### config.mk
export PLATFORM = ihp-sg13g2
export DESIGN_NAME = bwt_occ_req_arbiter
export DESIGN_NICKNAME = d
export VERILOG_FILES = /design/src/rtl/bwt_arb_pkg.sv /design/src/rtl/bwt_occ_req_arbiter_fifo.sv /design/src/rtl/bwt_occ_req_arbiter.sv
export SDC_FILE = /design/constraint.sdc
export NUM_CORES = 2
export LEC_CHECK = 0
export ABC_AREA = 1
export BUFFER_PORTS_ARGS = -buffer_cell sg13g2_buf_2
export CAP_MARGIN = 20
export CORE_UTILIZATION = 50
export CTS_BUF_LIST = sg13g2_buf_8
export CTS_CLUSTER_DIAMETER = 150
export DETAILED_ROUTE_END_ITERATION = 8
export GPL_TIMING_DRIVEN = 0
export PLACE_DENSITY = 0.77
export SLEW_MARGIN = 20
export SYNTH_ARGS = -nofsm -noshare
export SYNTH_HDL_FRONTEND = slang
export SYNTH_SLANG_ARGS = --single-unit
### constraint.sdc
create_clock -name clk -period 3.06 [get_ports clk]
set_input_delay 0.306 -clock clk [delete_from_list [all_inputs] [get_ports clk]]
set_output_delay 0.306 -clock clk [all_outputs]
set_load 0.01 [all_outputs]
### src/rtl/bwt_arb_pkg.sv
// bwt_arb_pkg: shared widths, tag layout, FSM encoding and request record for the occ-request arbiter
package bwt_arb_pkg;
    localparam int ADDR_W = 42;
    localparam int TAG_W = 9;
    localparam int KL_BIT = 0;
    localparam int SRC_BIT = TAG_W + 1;
    localparam logic SRC_FWD = 1'b0;
    localparam logic SRC_BWD = 1'b1;
    typedef enum logic [1:0] {IDLE, ISSUE_K, ISSUE_L} arb_state_e;
    typedef struct packed {
        logic [ADDR_W-1:0] k;
        logic [ADDR_W-1:0] l;
        logic [TAG_W-1:0] rn;
    } req_t;
    function automatic logic [TAG_W+1:0] mk_tag(input logic src, input logic [TAG_W-1:0] rn, input logic kl);
        return {src, rn, kl};
    endfunction
endpackage

### src/rtl/bwt_occ_req_arbiter_fifo.sv
// bwt_req_fifo: sync request FIFO exposing head, head+1 and count; a push that finds it full without a pop is dropped
module bwt_req_fifo
    import bwt_arb_pkg::*;
#(
    parameter int DEPTH = 8
) (
    input  logic                     clk,
    input  logic                     rst,
    input  logic                     push,
    input  req_t                     din,
    input  logic                     pop,
    output req_t                     head,
    output req_t                     head_next,
    output logic [$clog2(DEPTH):0]   count,
    output logic                     drop
);
    localparam int AW = $clog2(DEPTH);
    req_t mem [DEPTH];
    logic [AW-1:0] wr_ptr, rd_ptr, rd_nxt;
    logic do_push, do_pop;
    assign do_pop = pop && count != '0;
    assign do_push = push && (count != (AW+1)'(DEPTH) || do_pop);
    assign drop = rst && push && !do_push;
    assign rd_nxt = rd_ptr + AW'(1);
    assign head = mem[rd_ptr];
    assign head_next = mem[rd_nxt];
    always_ff @(posedge clk) begin
        if (do_push)
            mem[wr_ptr] <= din;
    end
    always_ff @(posedge clk) begin
        if (!rst) begin
            wr_ptr <= '0;
            rd_ptr <= '0;
            count <= '0;
        end else begin
            if (do_push)
                wr_ptr <= wr_ptr + AW'(1);
            if (do_pop)
                rd_ptr <= rd_nxt;
            count <= count + (AW+1)'(do_push) - (AW+1)'(do_pop);
        end
    end
endmodule

### src/rtl/bwt_occ_req_arbiter.sv
// bwt_occ_req_arbiter: round-robin share of the occurrence-memory port, two beats (k then l) per request
module bwt_occ_req_arbiter
    import bwt_arb_pkg::*;
#(
    parameter int DEPTH = 8,
    parameter int SLACK = 4
) (
    input  logic              clk,
    input  logic              rst,
    input  logic              f_req_valid,
    input  logic [ADDR_W-1:0] f_addr_k,
    input  logic [ADDR_W-1:0] f_addr_l,
    input  logic [TAG_W-1:0]  f_read_num,
    input  logic              b_req_valid,
    input  logic [ADDR_W-1:0] b_addr_k,
    input  logic [ADDR_W-1:0] b_addr_l,
    input  logic [TAG_W-1:0]  b_read_num,
    output logic              f_stall,
    output logic              b_stall,
    output logic              mem_req_valid,
    input  logic              mem_req_ready,
    output logic [ADDR_W-1:0] mem_req_addr,
    output logic [TAG_W+1:0]  mem_req_tag,
    output logic              ovf_err
);
    localparam int CW = $clog2(DEPTH) + 1;
    arb_state_e state, state_nxt;
    logic gnt, gnt_nxt, last, last_nxt, pick, valid_nxt;
    logic [ADDR_W-1:0] addr_nxt;
    logic [TAG_W+1:0] tag_nxt;
    req_t f_head, f_head2, b_head, b_head2, nxt_req, cur;
    logic [CW-1:0] f_cnt, b_cnt;
    logic f_drop, b_drop, f_pop, b_pop, fire_l, f_left, b_left;

    bwt_req_fifo #(.DEPTH(DEPTH)) u_f_fifo (
        .clk(clk), .rst(rst), .push(f_req_valid), .din({f_addr_k, f_addr_l, f_read_num}),
        .pop(f_pop), .head(f_head), .head_next(f_head2), .count(f_cnt), .drop(f_drop)
    );
    bwt_req_fifo #(.DEPTH(DEPTH)) u_b_fifo (
        .clk(clk), .rst(rst), .push(b_req_valid), .din({b_addr_k, b_addr_l, b_read_num}),
        .pop(b_pop), .head(b_head), .head_next(b_head2), .count(b_cnt), .drop(b_drop)
    );

    assign f_stall = rst && f_cnt >= CW'(DEPTH - SLACK);
    assign b_stall = rst && b_cnt >= CW'(DEPTH - SLACK);
    assign fire_l = state == ISSUE_L && mem_req_ready;
    assign f_pop = fire_l && gnt == SRC_FWD;
    assign b_pop = fire_l && gnt == SRC_BWD;
    // occupancy as it will be once the finishing request leaves, so re-grant needs no bubble
    assign f_left = f_cnt > CW'(f_pop);
    assign b_left = b_cnt > CW'(b_pop);
    assign last_nxt = fire_l ? gnt : last;
    assign pick = (f_left && b_left) ? ~last_nxt : b_left;
    assign nxt_req = pick ? (b_pop ? b_head2 : b_head) : (f_pop ? f_head2 : f_head);
    assign cur = gnt ? b_head : f_head;

    always_comb begin
        state_nxt = state;
        gnt_nxt = gnt;
        valid_nxt = mem_req_valid;
        addr_nxt = mem_req_addr;
        tag_nxt = mem_req_tag;
        if ((state == IDLE || fire_l) && (f_left || b_left)) begin
            state_nxt = ISSUE_K;
            gnt_nxt = pick;
            valid_nxt = 1'b1;
            addr_nxt = nxt_req.k;
            tag_nxt = mk_tag(pick, nxt_req.rn, 1'b0);
        end else if (fire_l || !(state inside {ISSUE_K, ISSUE_L})) begin
            state_nxt = IDLE;
            valid_nxt = 1'b0;
        end else if (state == ISSUE_K && mem_req_ready) begin
            state_nxt = ISSUE_L;
            addr_nxt = cur.l;
            tag_nxt = mk_tag(gnt, cur.rn, 1'b1);
        end
    end

    always_ff @(posedge clk) begin
        if (!rst) begin
            state <= IDLE;
            gnt <= SRC_FWD;
            last <= SRC_BWD;
            mem_req_valid <= 1'b0;
            mem_req_addr <= '0;
            mem_req_tag <= '0;
            ovf_err <= 1'b0;
        end else begin
            state <= state_nxt;
            gnt <= gnt_nxt;
            last <= last_nxt;
            mem_req_valid <= valid_nxt;
            mem_req_addr <= addr_nxt;
            mem_req_tag <= tag_nxt;
            ovf_err <= ovf_err | f_drop | b_drop;
        end
    end
endmodule

Yosys cells after proc, flatten, opt, wreduce, memory -nomap -nowiden:

Memories as Yosys holds them, arrays and structs flattened. A register that Yosys moved wholly into a read port is not among the register bits.
Cells that the tools add are included.

* bitwise gates (word level): 6
* order comparisons: 4
* eq/ne operators: 5
* reductions and logical operators: 35
* mux-type cells: 25
* $add $sub $neg: 8

Operators with widths (count)
* two-way mux 93 bit: 3
* two-way mux 42 bit: 3
* two-way mux 51 bit: 1
* two-way mux 11 bit: 3
* logical AND 1 bit: 16
* adder 3 x 1 -> 3 bit, second input constant: 4
* two-way mux 3 bit: 4
* two-way mux 1 bit: 11
* adder 4 x 1 -> 4 bit: 2
* >= comparator 4 x 3 -> 1 bit, second input constant: 2
* > comparator 4 x 1 -> 1 bit: 2
* != test 4 bit, second input constant: 2
* nonzero test 4 bit: 2
* subtractor 4 x 1 -> 4 bit: 2
* nonzero test 2 bit: 3
* logical OR 1 bit: 5
* NOT 1 bit: 4
* AND reduction 2 bit: 2
* logical NOT 1 bit: 3
* nonzero test 3 bit: 1
* OR reduction 3 bit: 1
* equality test 2 x 1 -> 1 bit, second input constant: 1
* equality test 2 bit, second input constant: 1
* logical NOT 2 bit: 1
* 3 further kinds: 4

* RAM bits: 1488
* memories: 2
* flip-flop bits (word level): 79
* input bits: 191
* output and inout bits: 57

Memories
* u_b_fifo.mem: depth 8, bits a word 93, rd ports 2, clocked after Yosys merged registers in 1, wr ports 1, line bwt_occ_req_arbiter_fifo.sv:18 `req_t mem [DEPTH];`
* u_f_fifo.mem: depth 8, bits a word 93, rd ports 2, clocked after Yosys merged registers in 1, wr ports 1, line bwt_occ_req_arbiter_fifo.sv:18

Depth between registers and ports, before layout:

* depth in word-level cells: 10
* depth in mapped cells: 16
* mapped depth without buffers: 12

Modules after synthesis:

From an unflattened synthesis, not the netlist that was laid out.

* cells, all modules: 11077
* area, all modules: 170306.2 µm²

Modules (own cells, without submodules)
* bwt_req_fifo at u_f_fifo: instances 1, cells each 5032, area an instance 79939.6 µm²
* bwt_req_fifo at u_b_fifo: instances 1, cells each 5190, area an instance 79723.3 µm²
* bwt_occ_req_arbiter: instances 1, cells each 855, area an instance 10643.3 µm²

Worst setup path after synthesis:

Ideal clock, no wire load.

* path kind: input-to-reg
* start: input port mem_req_ready
* end: memory u_f_fifo.mem[7][66] (netlist bit)
* arrival time: 1.372 ns
* stages on the path: 14
* setup slack: 1.563 ns
* library setup time: 0.125 ns
* cells stage by stage: buf_4 nand4_1 buf_4 buf_16 nand2_2 nand2_2 buf_8 nor3_2 nand2_2 buf_8 buf_16 buf_8 nand2_2 o21ai_1

* cells in the longest elaborated chain, start to end: 7

Ends and longest elaborated chain
* from (decl): line bwt_occ_req_arbiter.sv:21 `input logic mem_req_ready,`
* logical AND 1 bit: line bwt_occ_req_arbiter.sv:46 `assign fire_l = state == ISSUE_L && mem_req_ready;`
* logical AND 1 bit: line bwt_occ_req_arbiter.sv:47 `assign f_pop = fire_l && gnt == SRC_FWD;`
* logical AND 1 bit: line bwt_occ_req_arbiter_fifo.sv:21 `assign do_pop = pop && count != '0;`
* logical OR 1 bit: line bwt_occ_req_arbiter_fifo.sv:22 `assign do_push = push && (count != (AW+1)'(DEPTH) || do_pop);`
* logical AND 1 bit: line bwt_occ_req_arbiter_fifo.sv:22
* two-way mux 1 bit: line bwt_occ_req_arbiter_fifo.sv:28 `if (do_push)`
* two-way mux 1 bit (implied by the code): line bwt_occ_req_arbiter_fifo.sv:29 `mem[wr_ptr] <= din;`
* to (decl): line bwt_occ_req_arbiter_fifo.sv:18

No other way between the ends.

Worst setup path after layout:

* start: register u_b_fifo.rd_ptr[0]
* end: register mem_req_addr[7]

* cells in the longest elaborated chain, start to end: 5

Ends and longest elaborated chain
* from (decl): line bwt_occ_req_arbiter_fifo.sv:19 `logic [AW-1:0] wr_ptr, rd_ptr, rd_nxt;`
* from (signal assigned): line bwt_occ_req_arbiter_fifo.sv:40 `rd_ptr <= rd_nxt;`
* adder 3 x 1 -> 3 bit: line bwt_occ_req_arbiter_fifo.sv:24 `assign rd_nxt = rd_ptr + AW'(1);`
* memory (8 x 93 bit)
* two-way mux 93 bit (2 in series): line bwt_occ_req_arbiter.sv:54 `assign nxt_req = pick ? (b_pop ? b_head2 : b_head) : (f_pop ? f_head2 : f_head);`
* two-way mux 42 bit: line bwt_occ_req_arbiter.sv:63 `if ((state == IDLE || fire_l) && (f_left || b_left)) begin`
* to (signal assigned): line bwt_occ_req_arbiter.sv:93 `mem_req_addr <= addr_nxt;`
* to (decl): line bwt_occ_req_arbiter.sv:22 `output logic [ADDR_W-1:0] mem_req_addr,`

No other way between the ends.
A chain may end at the register's enable or synchronous reset.

==> summary.md <==
| Metric | Value |
|---|---|
| Syn_area_per_cell | `14.41 um2` |
| Final WS setup | `-0.01520 ns` |
| Layout Cells excl Fill | `14008` |
| Max-fanout violation count | `1` |
| CTS tree | `built` |
| Worst Path Arrival | `3.47 ns` |
| Ports | `248` |
| Nets | `14195` |
| Number of buffers created by CTS | `246` |
| Proportion of synthesized area in mux cells | `0%` |
| 1st-iter DRT viols | `10135` |
| DR WL Metal3 | `228400 um` |
| DRT Metal2 WL | `219300 um` |
| Post-synthesis xor/xnor area fraction | `0.09062%` |
| Max incr delay on CP | `0.31 ns` |
| Simple-gate share of the synthesized area | `29.96%` |
| Initial Utilization | `50.30%` |
| Crit end category | `register` |
| Largest family of logic cells by synthesized area | `simple AND/OR/NAND/NOR gates` |
| Ys Warns | `1` |
| Later-pin clock latency in the skew report | `0.53 ns` |
| WL Metal4 | `80990 um` |
| Fin crit period | `3.075 ns` |
| Synth unique cells | `30` |
| Share of cells above drive strength 1 | `9.930%` |
| Register area share after synthesis | `48.11%` |
| Initial antenna violation count | `2` |
| Final worst-path cycle share | `100.5%` |
| Area contributors post-synth | `dfrbpq_1 (48%), nand2_1 (16%), o21ai_1 (9.8%)` |
| Final core utilization | `58.50%` |
| Hold Crit Class | `input port to register` |
| Post-Route WL | `539400 um` |
| Routed vias | `90919` |
| All-layer global routing usage | `18.52%` |
| Post-Syn Area | `160200 um2` |
| Status | `finished with violations` |
| Design Power | `65240 uW` |
| Rows | `149` |
| Top-count cell post-synth | `nand2_1` |
| Number of well taps | `0` |
| Final Max Slew Viols | `0` |
| Die area | `361200 um2` |
| Clock Skew | `0.02293 ns` |
| Unrepaired setup endpoints after global routing | `false` |
| Placed Area | `179300 um2` |
| CP Cell Sequence | `buf_8, buf_1, inv_4, nand2_1, buf_2, buf_1, buf_2, buf_2, nor2b_1, nor2_1, nand3_1, nand3_1, nand2_1, nand2_1, nand2_1, nor2_1, nor2_1` |
| FF+latch count, synth | `1573` |
| Number of H-tree levels | `5` |
| Area leader, netlist | `dfrbpq_1` |
| Port Buffers | `245` |
| Clock Sinks | `1573` |
| Clk pin slew, worst setup/hold paths | `0.04 ns` |
| Most used cell, CP | `nand2_1` |
| Width of the die | `601 um` |
| Max Buffers Root-to-Sink | `4` |
| Failing checks | `max-fanout violations, negative setup slack` |
| Post-CTS Setup Bufs | `0` |
| Pleak | `9.203 uW` |
| Detailed Place HPWL | `436000 um` |
| Core area | `318500 um2` |
| Post-synth top area share | `48.11%` |
| Final hold viol count | `0` |
| Required time worst endpoint | `3.46 ns` |
| Ant diodes | `0` |
| Slew @ Worst Pin | `0.5516 ns` |
| Nature of the critical path startpoint | `register` |
| Max Cap Violations | `0` |
| Drc violations | `0` |
| Layout area overhead | `16.32%` |
| Worst vdd ir | `0.01610 V` |
| GP Congestion | `0.5902` |
| Peak Freq | `325.2 MHz` |
| Die height | `601 um` |
| Wire length per cell | `38.51 um` |
| Post-Synthesis Cells | `11118` |
| Final setup violation count | `1` |
| Antenna-violating nets left | `0` |
| Largest net degree at the start of global routing | `17` |
| TritonRoute pass-1 iters | `5` |
| Commonest cells post-synth | `nand2_1 (3639), o21ai_1 (1737), dfrbpq_1 (1573)` |
| First-pass GRT wire length | `738400 um` |
| Crit-path max FO | `8` |
| Vias per cell | `6.491` |
| Crit-path slowest cell | `buf_1` |
| Vias in the first global route | `83530` |
| Overflow after GRT | `0` |
| Compound-gate portion of the synthesized area | `11.48%` |
| CTS root buf | `buf_8` |
| Main synth FF type | `dfrbpq_1` |
| Power Density | `350.2 nW/um2` |
| Placed Instances | `13692` |
| Relative slew slack | `78.00%` |
| Setup CP Type | `register to register` |
| Fin area | `186300 um2` |
[cell usage in the layout, fill, tap and decap left out]
cell type / count
nand3_1: 1178
buf_8: 442
inv_4: 6
nor2b_1: 194
xnor2_1: 6
nor2_1: 440
a21oi_1: 262
xor2_1: 4
a22oi_1: 20
inv_1: 548
nand2b_1: 437
a21oi_2: 3
inv_2: 7
buf_1: 876
nand2_1: 3639
nand3b_1: 39
nor3_1: 24
buf_2: 522
buf_4: 256
buf_16: 42
o21ai_1: 1737
nor3_2: 1
dfrbpq_1: 1573
nand2_2: 103
dlygate4sd3_1: 64
nand4_1: 3
tiehi: 1573
and3_2: 2
inv_8: 1
nor2_2: 4
nor2b_2: 2
[kinds of logic after synthesis]
family	after synthesis
AOI/OAI and AO/OA	2022
buffers and inverters	1446
DFF	1573
other	1
and+or+nand+nor	6066
xor gates and xnor gates	10
[through the flow]
step | setup WS, ns | setup TNS [ns] | hold WS [ns]
after floorplan | 1.563 | 0 | 0.2640
after global placement | 0.8077 | 0 | 0.2745
after detailed placement | -0.4272 | -18.16 | 0.2776
after CTS | 0.05308 | 0 | 0.0009637
after global routing | 0.01058 | 0 | 0.009089
final | -0.01520 | -0.01520 | 0.1001
[final timing paths]
| path | start | endpoint | slack [ns] | cells past startpoint |
|---|---|---|---|---|
| worst min register to register | u_b_fifo.mem[2][32] | u_b_fifo.mem[2][32] | 0.29 | 2 |
| worst max-delay path | u_b_fifo.rd_ptr[0] | mem_req_addr[7] | -0.02 | 17 |
| worst max register to register | u_b_fifo.rd_ptr[0] | mem_req_addr[7] | -0.02 | 17 |
| worst min-delay path | b_addr_k[1] | u_b_fifo.mem[4][52] | 0.10 | 3 |
[flip-flops by register name, summed over array words and instances (netlist names), named ones only]
signal	cells
mem_req_tag	11
u_b_fifo.rd_ptr	3
u_f_fifo.count	4
u_f_fifo.mem	744
mem_req_valid	1
u_f_fifo.rd_ptr	3
u_b_fifo.wr_ptr	3
u_f_fifo.wr_ptr	3
u_b_fifo.count	4
state	2
last	1
gnt	1
mem_req_addr	42
ovf_err	1
u_b_fifo.mem	744
[metal layers]
layer	share of wire [%]	global-route usage, %
Metal2	41	40.43
Metal3	42	28.72
Metal4	15	5.254
Metal5	2.0	1.028
[critical path: cells and delay by family (launching register included)]
kind / cells / cell delay, ns
AND/OR/NAND/NOR: 10 / 1.38
buffers and inverters: 7 / 1.35
flip-flops: 1 / 0.20
[timing repair]
action / CTS / global route
endpoints found under the hold margin: 62 / 3
gates resized for setup: 6 / 5
hold buffers: 61 / 3
cloned: 0 / 0
endpoints found under the setup margin: 193 / 23
[area by class of cell]
| cell class | instances | area (um2) |
|---|---|---|
| fill | 17527 | 132200 |
| clock buffer | 252 | 5944 |
| multi-input combinational | 8098 | 66530 |
| sequential | 1573 | 77060 |
| tie | 1573 | 11420 |
| buffer | 884 | 13460 |
| inverter | 562 | 3117 |
| timing repair buffer | 1066 | 8782 |
[where the power goes]
part	internal, uW	total (uW)	switching, uW
Combinational	5990	15500	9480
Sequential	35600	38200	2560
Clock	6070	11600	5510
(Power assumes the default switching activity.)
